File: src/rtl/seg_scan_drv.sv
// rtl/seg_scan_drv.sv - 4-digit common-cathode 7-segment scan driver with per-frame BCD snapshot (option: SEG_LEADING_ZERO_BLANK_EN)
module seg_scan_drv #(
    parameter int SCAN_DIV = 50000,
    parameter int DEAD_CYC = 64
) (
    input  logic        clk,
    input  logic        rst_n,
    input  logic [11:0] bcd_in,
    output logic [7:0]  seg,
    output logic [3:0]  dig,
    output logic        frame_tick
);

    localparam int CNT_W = (SCAN_DIV > 2) ? $clog2(SCAN_DIV) : 1;
    localparam logic [CNT_W-1:0] CNT_LAST = CNT_W'(SCAN_DIV - 1);
    localparam logic [CNT_W-1:0] DEAD_LIM = CNT_W'(DEAD_CYC);

    typedef enum logic [1:0] {
        DIG0,
        DIG1,
        DIG2,
        DIG3
    } state_t;

    state_t           state;
    state_t           state_nxt;
    logic [CNT_W-1:0] cnt;
    logic [CNT_W-1:0] cnt_nxt;
    logic [11:0]      snap;
    logic             wrap;
    logic             frame_end;
    logic             dead;
    logic             blank;
    logic [7:0]       pattern;
    logic [3:0]       dig_on;
    logic [7:0]       seg_nxt;
    logic [3:0]       dig_nxt;

    // Segment order {dp,g,f,e,d,c,b,a}; anything outside 0..9 shows a dash.
    function automatic logic [7:0] seg_decode(input logic [3:0] nib);
        case (nib)
            4'd0:    seg_decode = 8'h3F;
            4'd1:    seg_decode = 8'h06;
            4'd2:    seg_decode = 8'h5B;
            4'd3:    seg_decode = 8'h4F;
            4'd4:    seg_decode = 8'h66;
            4'd5:    seg_decode = 8'h6D;
            4'd6:    seg_decode = 8'h7D;
            4'd7:    seg_decode = 8'h07;
            4'd8:    seg_decode = 8'h7F;
            4'd9:    seg_decode = 8'h6F;
            default: seg_decode = 8'h40;
        endcase
    endfunction

    always_comb begin
        wrap      = (cnt == CNT_LAST);
        frame_end = wrap && (state == DIG3);
        cnt_nxt   = wrap ? '0 : cnt + 1'b1;
        state_nxt = state;
        if (wrap) begin
            case (state)
                DIG0:    state_nxt = DIG1;
                DIG1:    state_nxt = DIG2;
                DIG2:    state_nxt = DIG3;
                default: state_nxt = DIG0;
            endcase
        end

        dead    = (cnt < DEAD_LIM);
        blank   = 1'b0;
        pattern = 8'h00;
        dig_on  = 4'hF;
        case (state)
            DIG0: begin
                pattern = seg_decode(snap[3:0]);
                dig_on  = 4'b1110;
            end
            DIG1: begin
                pattern = seg_decode(snap[7:4]);
                dig_on  = 4'b1101;
`ifdef SEG_LEADING_ZERO_BLANK_EN
                blank   = (snap[11:8] == 4'd0) && (snap[7:4] == 4'd0);
`endif
            end
            DIG2: begin
                pattern = seg_decode(snap[11:8]);
                dig_on  = 4'b1011;
`ifdef SEG_LEADING_ZERO_BLANK_EN
                blank   = (snap[11:8] == 4'd0);
`endif
            end
            default: begin
                pattern = 8'h39;
                dig_on  = 4'b0111;
            end
        endcase

        // A blanked digit keeps its enable so every position gets the same duty cycle.
        seg_nxt = (dead || blank) ? 8'h00 : pattern;
        dig_nxt = dead ? 4'hF : dig_on;
    end

    always_ff @(posedge clk) begin
        if (!rst_n) begin
            state      <= DIG0;
            cnt        <= '0;
            snap       <= 12'h000;
            seg        <= 8'h00;
            dig        <= 4'hF;
            frame_tick <= 1'b0;
        end else begin
            state      <= state_nxt;
            cnt        <= cnt_nxt;
            if (frame_end) begin
                snap <= bcd_in;
            end
            seg        <= seg_nxt;
            dig        <= dig_nxt;
            frame_tick <= frame_end;
        end
    end

endmodule

File: config.mk
export PLATFORM = asap7
export DESIGN_NAME = seg_scan_drv
export DESIGN_NICKNAME = d
export VERILOG_FILES = /design/src/rtl/seg_scan_drv.sv
export SDC_FILE = /design/constraint.sdc
export NUM_CORES = 1
export LEC_CHECK = 0
export BUFFER_PORTS_ARGS = -buffer_cell BUFx2_ASAP7_75t_R
export CORE_ASPECT_RATIO = 0.8
export CORE_MARGIN = 2
export CORE_UTILIZATION = 40
export CORNER = TC
export DETAILED_ROUTE_END_ITERATION = 10
export SYNTH_ARGS = -nofsm -noshare
export SYNTH_HDL_FRONTEND = slang
export SYNTH_SLANG_ARGS = --single-unit
File: constraint.sdc
# times in ps, capacitances in fF
create_clock -name clk -period 340 [get_ports clk]
set_input_delay 0 -clock clk [delete_from_list [all_inputs] [get_ports clk]]
set_output_delay 0 -clock clk [all_outputs]
set_load 5 [all_outputs]
=== After elaboration in Yosys (flattened, before gate mapping) ===
Memory sizes are Yosys's and may differ from the RTL's. A register that Yosys moved wholly into a read port is not among the register bits.
Cells that the tools add are included.

* Bits of input ports: 14
* Memories: 3
* Memory bits (read-only): 336
* Bits in registers: 43

* $lt $le $gt $ge: 1
* Bitwise gates (word level): 1
* $add $sub $neg: 1
* Equality and inequality tests: 4
* Reduce and logical (&&, ||, !) cells: 4
* Muxes and demuxes: 9

{| class="wikitable"
|+ Memories
! memory !! words !! width !! rd ports !! clocked after memory_dff !! write ports !! RTL line !! text
|-
| (no name shown) || 16 || 7 || 1 || 1 || 0 || 41 || <nowiki>case (nib)</nowiki>
|-
| (no name shown) || 16 || 7 || 1 || 1 || 0 || 41 ||
|-
| (no name shown) || 16 || 7 || 1 || 1 || 0 || 41 ||
|}

{| class="wikitable"
|+ Operators with widths
! cell !! number
|-
| 2-to-1 mux 4 bit || 6
|-
| one-hot mux 8 bit (3 select lines) || 1
|-
| adder 16 x 1 -> 16 bit, second input constant || 1
|-
| == test 16 bit, second input constant || 1
|-
| < comparator 16 x 7 -> 1 bit, second input constant || 1
|-
| one-hot mux 4 bit (3 select lines) || 1
|-
| one-hot mux 2 bit (3 select lines) || 1
|-
| == test 2 bit, second input constant || 2
|-
| OR reduction 2 bit || 2
|-
| == test 2 x 1 -> 1 bit, second input constant || 1
|-
| logical NOT 2 bit || 1
|-
| logical AND 1 bit || 1
|-
| inverter 1 bit || 1
|}

=== Longest topological paths before layout ===
Gate-level depths: netlist of run 1.

* Word-level depth: 4
* Gate-level depth with buffers: 9
* Depth with buffers taken out: 7

=== Worst setup path before layout of run 1 ===
Ideal clock, no wire load.

* Kind: register to register
* From: register cnt[0]
* To: register cnt[15]
* Period minus slack after synthesis: 359.7 ps
* Setup slack: -19.7 ps
* Stages on the path, launching flop included: 7
* Arrival: 344.7 ps
* Library setup time: 14.9 ps
* Data required time: 325.1 ps
* Cells stage by stage: DFFHQNx1 > OR5x2 > OR5x1 > OR5x1 > OR3x1 > XOR2x2 > AND2x4

* Word-level cells in the longest chain between the ends: 2
* Elaborated cells between the ends (all ways): 3

{| class="wikitable"
|+ Ends and longest elaborated chain
! item !! RTL line !! text
|-
| start, declared || 27 || <nowiki>logic [CNT_W-1:0] cnt;</nowiki>
|-
| start signal, assigned || 114 || <nowiki>cnt <= cnt_nxt;</nowiki>
|-
| parallel branches: the longest is 2 deep, another holds adder 16 x 1 -> 16 bit || - ||
|}

Parallel ways; which one is timed is not known.
A chain may end at the register's enable or synchronous reset.

==> metrics.md, run 1 <==
| Metric | Value |
|---|---|
| Share of the yosys chip area belonging to registers | `0.469` |
| Seq cells post-synth | `63` |
| First-pass GRT wire length | `1130 um` |
| Max frequency | `3020 MHz` |
| Worst-Skew Late Latency | `61 ps` |
| DRC violations left | `0` |
| Critical Path RT | `389 ps` |
| Setup repair after global routing missed its margin | `no` |
| Final nets | `388` |
| Final Max Slew Viols | `0` |
| Router iterations before antenna repair | `3` |
| Vias after detailed routing | `2601` |
| Synth area leaders | `DFFHQNx1 (47%), NAND2x1 (4.9%), AOI22x1 (4.8%)` |
| Detailed Place HPWL | `512 um` |
| Largest net degree at the start of global routing | `18` |
| Netlist cell types | `40` |
| RR Startpoint | `cnt[2]` |
| Setup TNS | `0 ps` |
| Hold Crit Depth | `5` |
| Total CTS buffers | `9` |
| Worst path bufs/invs | `1` |
| Die Span X | `15.1 um` |
| R2R cell count | `7` |
| Slowest cell on crit path | `DFFHQNx1` |
| # setup viols final | `0` |
| Synth top area share | `0.469` |
| Startpoint type of the worst setup path | `flip-flop` |
| Ys Warns | `1` |
| Most used DFF post-synth | `DFFHQNx1` |
| Top Family by Delay on Critical Path | `simple AND/OR/NAND/NOR gates` |
| Final Hold Vio Count | `0` |
| Die Span Y | `12.9 um` |
| Worst Tran Pin Value | `67.7 ps` |
| Final cell count without fillers | `443` |
| Die area | `194 um^2` |
| Routed vias/inst | `5.87` |
| Critical hold path startpoint | `bcd_in[5]` |
| Critical-path cell list | `OR4x2, OR2x2, OA31x2, AOI22x1, BUFx3, OR3x1, AND4x2` |
| I/O pins | `27` |
| Initial DRC Count | `78` |
| Finished Core Util | `0.520` |
| Synth Instances | `285` |
| Rows | `32` |
| Arr. time, crit path | `379 ps` |
| Outcome | `completed` |
| Clock Sinks | `63` |
| CTS max path bufs | `2` |
| Leakage | `52.9 nW` |
| DR WL M3 | `294 um` |
| Post-synth ARST share | `0` |
| H-tree level count | `3` |
| Area leader, netlist | `DFFHQNx1` |
| Gpl congestion | `0.533` |
| Max incr delay on CP | `58 ps` |
| WL final | `685 um` |
| Clock Skew | `4.31 ps` |
| Max_cap viols | `0` |
| CTS tree | `built` |
| Mapped Nets | `299` |
| Worst-path clk slew | `19 ps` |
| Placed insts | `399` |
| Hold Crit Endpoint | `snap[5]` |
| Maximum fanout along the worst path | `9` |
| Buffers on Ports | `25` |
| GR Overflow Total | `0` |
| Gr usage total | `0.0446` |
| HP Class | `in2reg` |
| Final period utilization | `0.973` |
| ANT cells | `0` |
| Core area | `94.7 um^2` |
| Pwr/cell area | `8710 nW/um^2` |
| Max layer used | `M5` |
| Initial core utilization | `0.413` |
| Syn Area/Cell | `0.137 um^2` |
| Area Overhead vs Synth | `25.8%` |
| Kind of critical path | `reg2reg` |
| Power, Total | `0.429 mW` |
| WL M2 | `321 um` |
| Max IR drop VDD | `4.05 mV` |
| Drt wl/cell | `1.55 um` |
| Rel. slew slack | `0.788` |
| Shortest period the worst path allows | `331 ps` |
| Root Driver | `BUFx4` |
| Remaining antenna violation count | `0` |
| M4 Routed Length | `41 um` |
| Via count of the first global-routing pass | `2476` |
| Share of cells above drive strength 1 | `0.406` |
| Synthesized cell area | `39.2 um^2` |
| Worst setup EP type | `flip-flop` |
| Reg-to-reg slack, setup | `9 ps` |
[routing by layer]
metal,GRT usage,vias to the layer above
M7,0,-
M3,0.0786,72
M1,-,1143
M5,0.0153,0
M6,0,0
M4,0.0194,22
M2,0.105,1364
[worst max path at each step]
stage / from / to / slack [ps] / cells after the start
floorplan: cnt[0] / cnt[15] / -7 / 6
global placement: cnt[11] / flip-flop / 11 / 6
detailed placement: cnt[1] / flip-flop / 9 / 7
CTS: cnt[11] / flip-flop / 8 / 7
global route: cnt[3] / flip-flop / 0.2 / 7
finish: cnt[2] / flip-flop / 9 / 7
[final cells by class]
| cell class | count | area (um^2) |
|---|---|---|
| Clock buffer | 16 | 2.14 |
| Tie cell | 1 | 0.0437 |
| Inverter | 44 | 2.10 |
| Sequential cell | 63 | 18.4 |
| Timing Repair Buffer | 89 | 7.17 |
| Fill cell | 484 | 45.4 |
| Tap cell | 64 | 1.87 |
| Multi-Input combinational cell | 166 | 17.6 |
[where the power goes]
part	internal, mW	total [mW]	switching (mW)
combinational	0.00794	0.0144	0.00646
clock	0.117	0.195	0.0774
sequential	0.219	0.220	0.000632
[worst reg2reg max path: stages (launching register included)]
cell	delay, ps
DFFHQNx1	58
OR4x2	56
OR2x2	31
OA31x2	47
AOI22x1	39
BUFx3	32
OR3x1	21
AND4x2	35
[cells by family (layout without fill, tap and decap cells)]
family                 after synthesis  count (layout)  synth area share
flip-flops                          63              63             0.469
buffers and inverters               55             149            0.0815
XOR/XNOR                             6               6            0.0246
other                                1               1           0.00112
AO/OA/AOI/OAI                       63              63             0.187
AND/OR/NAND/NOR                     97              97             0.237
[stage by stage]
stage	setup WS (ps)	area [um^2]	hold slack (ps)
floorplan	-7.16	39.2	18.7
CTS	7.71	49.0	0.0449
global placement	10.8	45.0	31.5
detailed placement	8.93	45.0	31.6
global route	0.168	49.3	2.50
finish	9.33	49.3	2.16
[Yosys cell counts (all sizes together) (4+ instances only)]
| cell type | number |
|---|---|
| AND2 | 11 |
| AND4 | 5 |
| AOI21 | 6 |
| AOI22 | 13 |
| NOR2 | 7 |
| OR2 | 6 |
| XOR2 | 4 |
| AND3 | 20 |
| INV | 44 |
| BUF | 11 |
| NAND2 | 22 |
| OR4 | 4 |
| DFFHQN | 63 |
| OAI21 | 7 |
| OA21 | 5 |
| OA211 | 4 |
| AO21 | 20 |
| OR3 | 16 |
[cells in the final DEF, fill, tap and decap left out, types with 9 or more instances in the layout]
master and n:
BUFx2 52, DFFHQNx1 63, AND3x1 19, AOI22x1 13
BUFx4 9, AND2x2 10, BUFx3 37, NAND2x1 22
INVx1 35, OR3x1 16, AO21x1 20
[timing repair]
item                       4_1_cts  5_1_grt
resized for setup                0        1
setup endpoints to repair        0        5
hold buffers                    25        0
setup buffers                    0        3
hold endpoints to repair        36        0
Note: power is estimated with default switching activity, not from simulation.
==> run 2, diff against run 1 <==
--- a/config.mk
+++ b/config.mk
@@ -7,10 +7,10 @@
 export LEC_CHECK = 0
 export BUFFER_PORTS_ARGS = -buffer_cell BUFx2_ASAP7_75t_R
 export CORE_ASPECT_RATIO = 0.8
-export CORE_MARGIN = 2
 export CORE_UTILIZATION = 40
 export CORNER = TC
 export DETAILED_ROUTE_END_ITERATION = 10
+export MAX_ROUTING_LAYER = M5
 export SYNTH_ARGS = -nofsm -noshare
 export SYNTH_HDL_FRONTEND = slang
 export SYNTH_SLANG_ARGS = --single-unit
==> constraint.sdc (replaced) <==
# times in ps, capacitances in fF
create_clock -name clk -period 390 [get_ports clk]
set_input_delay 0 -clock clk [delete_from_list [all_inputs] [get_ports clk]]
set_output_delay 0 -clock clk [all_outputs]
set_load 5 [all_outputs]
==> run 2 against run 1 <==
Net effect: clock skew is 0.69 ps lower; cell count is 6.1% lower; sequential cell count stayed put; worst hold slack better by 2.6 ps; register-to-register slack better by 25 ps; largest power group unchanged.
==> metrics.md, run 2 (synthesis gave the netlist of run 1 again) <==
| Metric | Value |
|---|---|
| Initial DRC Count | `81 (+3.8%)` |
| Largest net degree at the start of global routing | `18 (unchanged)` |
| DR WL M3 | `270 um (-8.2%)` |
| Maximum fanout along the worst path | `12 (+3)` |
| Clock Skew | `3.62 ps (-0.692 ps)` |
| Total CTS buffers | `9 (unchanged)` |
| Core area | `95.2 um^2 (+0.49%)` |
| ANT cells | `0 (unchanged)` |
| Routed vias/inst | `6.04 (+2.8%)` |
| # setup viols final | `0 (unchanged)` |
| Initial core utilization | `0.411 (-0.00202)` |
| Worst Tran Pin Value | `70.4 ps (+2.69 ps)` |
| Most frequent cells in the layout | `DFFHQNx1 (63), BUFx2 (56), INVx1 (35), NAND2x1 (22), AO21x1 (20)` |
| First-pass GRT wire length | `1040 um (-8.2%)` |
| Vias after detailed routing | `2511 (-3.5%)` |
| Gr usage total | `0.0747 (+0.0301)` |
| Final Hold Vio Count | `0 (unchanged)` |
| Power, Total | `0.333 mW (-22%)` |
| Setup TNS | `0 ps (unchanged)` |
| Shortest period the worst path allows | `356 ps (+25.2 ps)` |
| CTS max path bufs | `2 (unchanged)` |
| H-tree level count | `3 (unchanged)` |
| Hold_ws | `4.79 ps (+2.63 ps)` |
| Post-CTS Hold Fix Bufs | `27 (+8.0%)` |
| Pwr/cell area | `7210 nW/um^2 (-17%)` |
| Max IR drop VDD | `3.43 mV (-15%)` |
| Gpl congestion | `0.545 (+2.3%)` |
| DRC violations left | `0 (unchanged)` |
| Detailed Place HPWL | `450 um (-12%)` |
| Fin area | `46.2 um^2 (-6.2%)` |
| Arr. time, crit path | `412 ps (+33 ps)` |
| Worst setup EP type | `flip-flop` |
| Die Span X | `13.1 um (-13%)` |
| Setup Fix Bufs, Post-CTS | `0 (unchanged)` |
| Area Overhead vs Synth | `18.0%` |
| Final nets | `362 (-6.7%)` |
| Kind of critical path | `reg2reg` |
| GR Overflow Total | `0 (unchanged)` |
| Setup repair after global routing missed its margin | `no` |
| CTS tree | `built` |
| Leakage | `45.7 nW (-14%)` |
| Remaining antenna violation count | `0 (unchanged)` |
| Commonest non-fill, non-tap cell in the layout | `DFFHQNx1` |
| Buffers on Ports | `25 (unchanged)` |
| Post-CTS resize count | `0 (unchanged)` |
| I/O pins | `27 (unchanged)` |
| WL M2 | `286 um (-11%)` |
| Drt wl/cell | `1.51 um (-2.1%)` |
| Critical Path RT | `447 ps (+58 ps)` |
| Final Max Slew Viols | `0 (unchanged)` |
| Max_cap viols | `0 (unchanged)` |
| Worst-path clk slew | `20 ps (about the same)` |
| Router iterations before antenna repair | `4 (+1)` |
| Rel. slew slack | `0.780 (-0.00840)` |
| Max layer used | `M5` |
| Clock Sinks | `63 (unchanged)` |
| Rows | `32 (unchanged)` |
| Die area | `142 um^2 (-27%)` |
| Startpoint type of the worst setup path | `flip-flop` |
| Root Driver | `BUFx4` |
| Die Span Y | `10.9 um (-16%)` |
| WL final | `630 um (-8.0%)` |
| M4 Routed Length | `51 um (+24%)` |
| Via count of the first global-routing pass | `2345 (-5.3%)` |
| HP Class | `in2reg` |
| Placed cell area | `42.7 um^2 (-5.1%)` |
| Worst-Skew Late Latency | `61 ps (about the same)` |
| Max frequency | `2810 MHz (-7.1%)` |
| Final period utilization | `0.912 (-0.0602)` |
| Share of cells above drive strength 1 | `0.358 (-0.0484)` |
| Fill count | `471 (-2.7%)` |
| Outcome | `completed` |
-- run 2: final timing paths --
kind / endpoint / cells after the start / slack (ps) / from
max: flip-flop / 7 / 34 / cnt[1]
min: snap[9] / 5 / 5 / bcd_in[9]
max reg2reg: flip-flop / 7 / 34 / cnt[1]
min reg2reg: seg[4] / 2 / 63 / flip-flop
-- run 2: power by group --
part / internal, mW / switching [mW] / leakage, nW
registers: 0.191 / 0.000936 / 13.6
logic: 0.00683 / 0.00524 / 30.3
clock network: 0.0666 / 0.0621 / 1.79
total: 0.265 / 0.0683 / 45.7
-- run 2: critical path, cell delays in order, from the launching register on --
cell and delay (ps):
DFFHQNx1 69, OR4x2 58, NOR2x1 24, AND4x2 66, AO32x1 51, BUFx3 35
NAND2x1 11, OA211x2 36
-- run 2: area by class of cell --
cell class / count / area (um^2) / share of cell area
sequential: 63 / 18.4 / 0.397
clock buffer: 15 / 1.53 / 0.0331
timing repair buffer: 63 / 4.75 / 0.103
tie: 1 / 0.0437 / 0.000946
inverter: 44 / 2.10 / 0.0454
multi-input combinational: 166 / 17.6 / 0.380
tap: 64 / 1.87 / 0.0404
-- run 2: stage by stage --
| step | util | cells | setup WS [ps] |
|---|---|---|---|
| CTS | 0.486 | 416 | 36.3 |
| detailed placement | 0.449 | 374 | 35.9 |
| global route | 0.486 | 416 | 24.1 |
| global placement | 0.449 | 374 | 39.8 |
| floorplan | - | 285 | 30.3 |
| finish | 0.486 | 416 | 34.2 |
-- run 2: routing by layer --
layer	global-route usage	up-vias
M1	-	1090
M4	0.0289	23
M5	0.0226	0
M6	-	0
M7	-	-
M3	0.0935	105
M2	0.141	1293
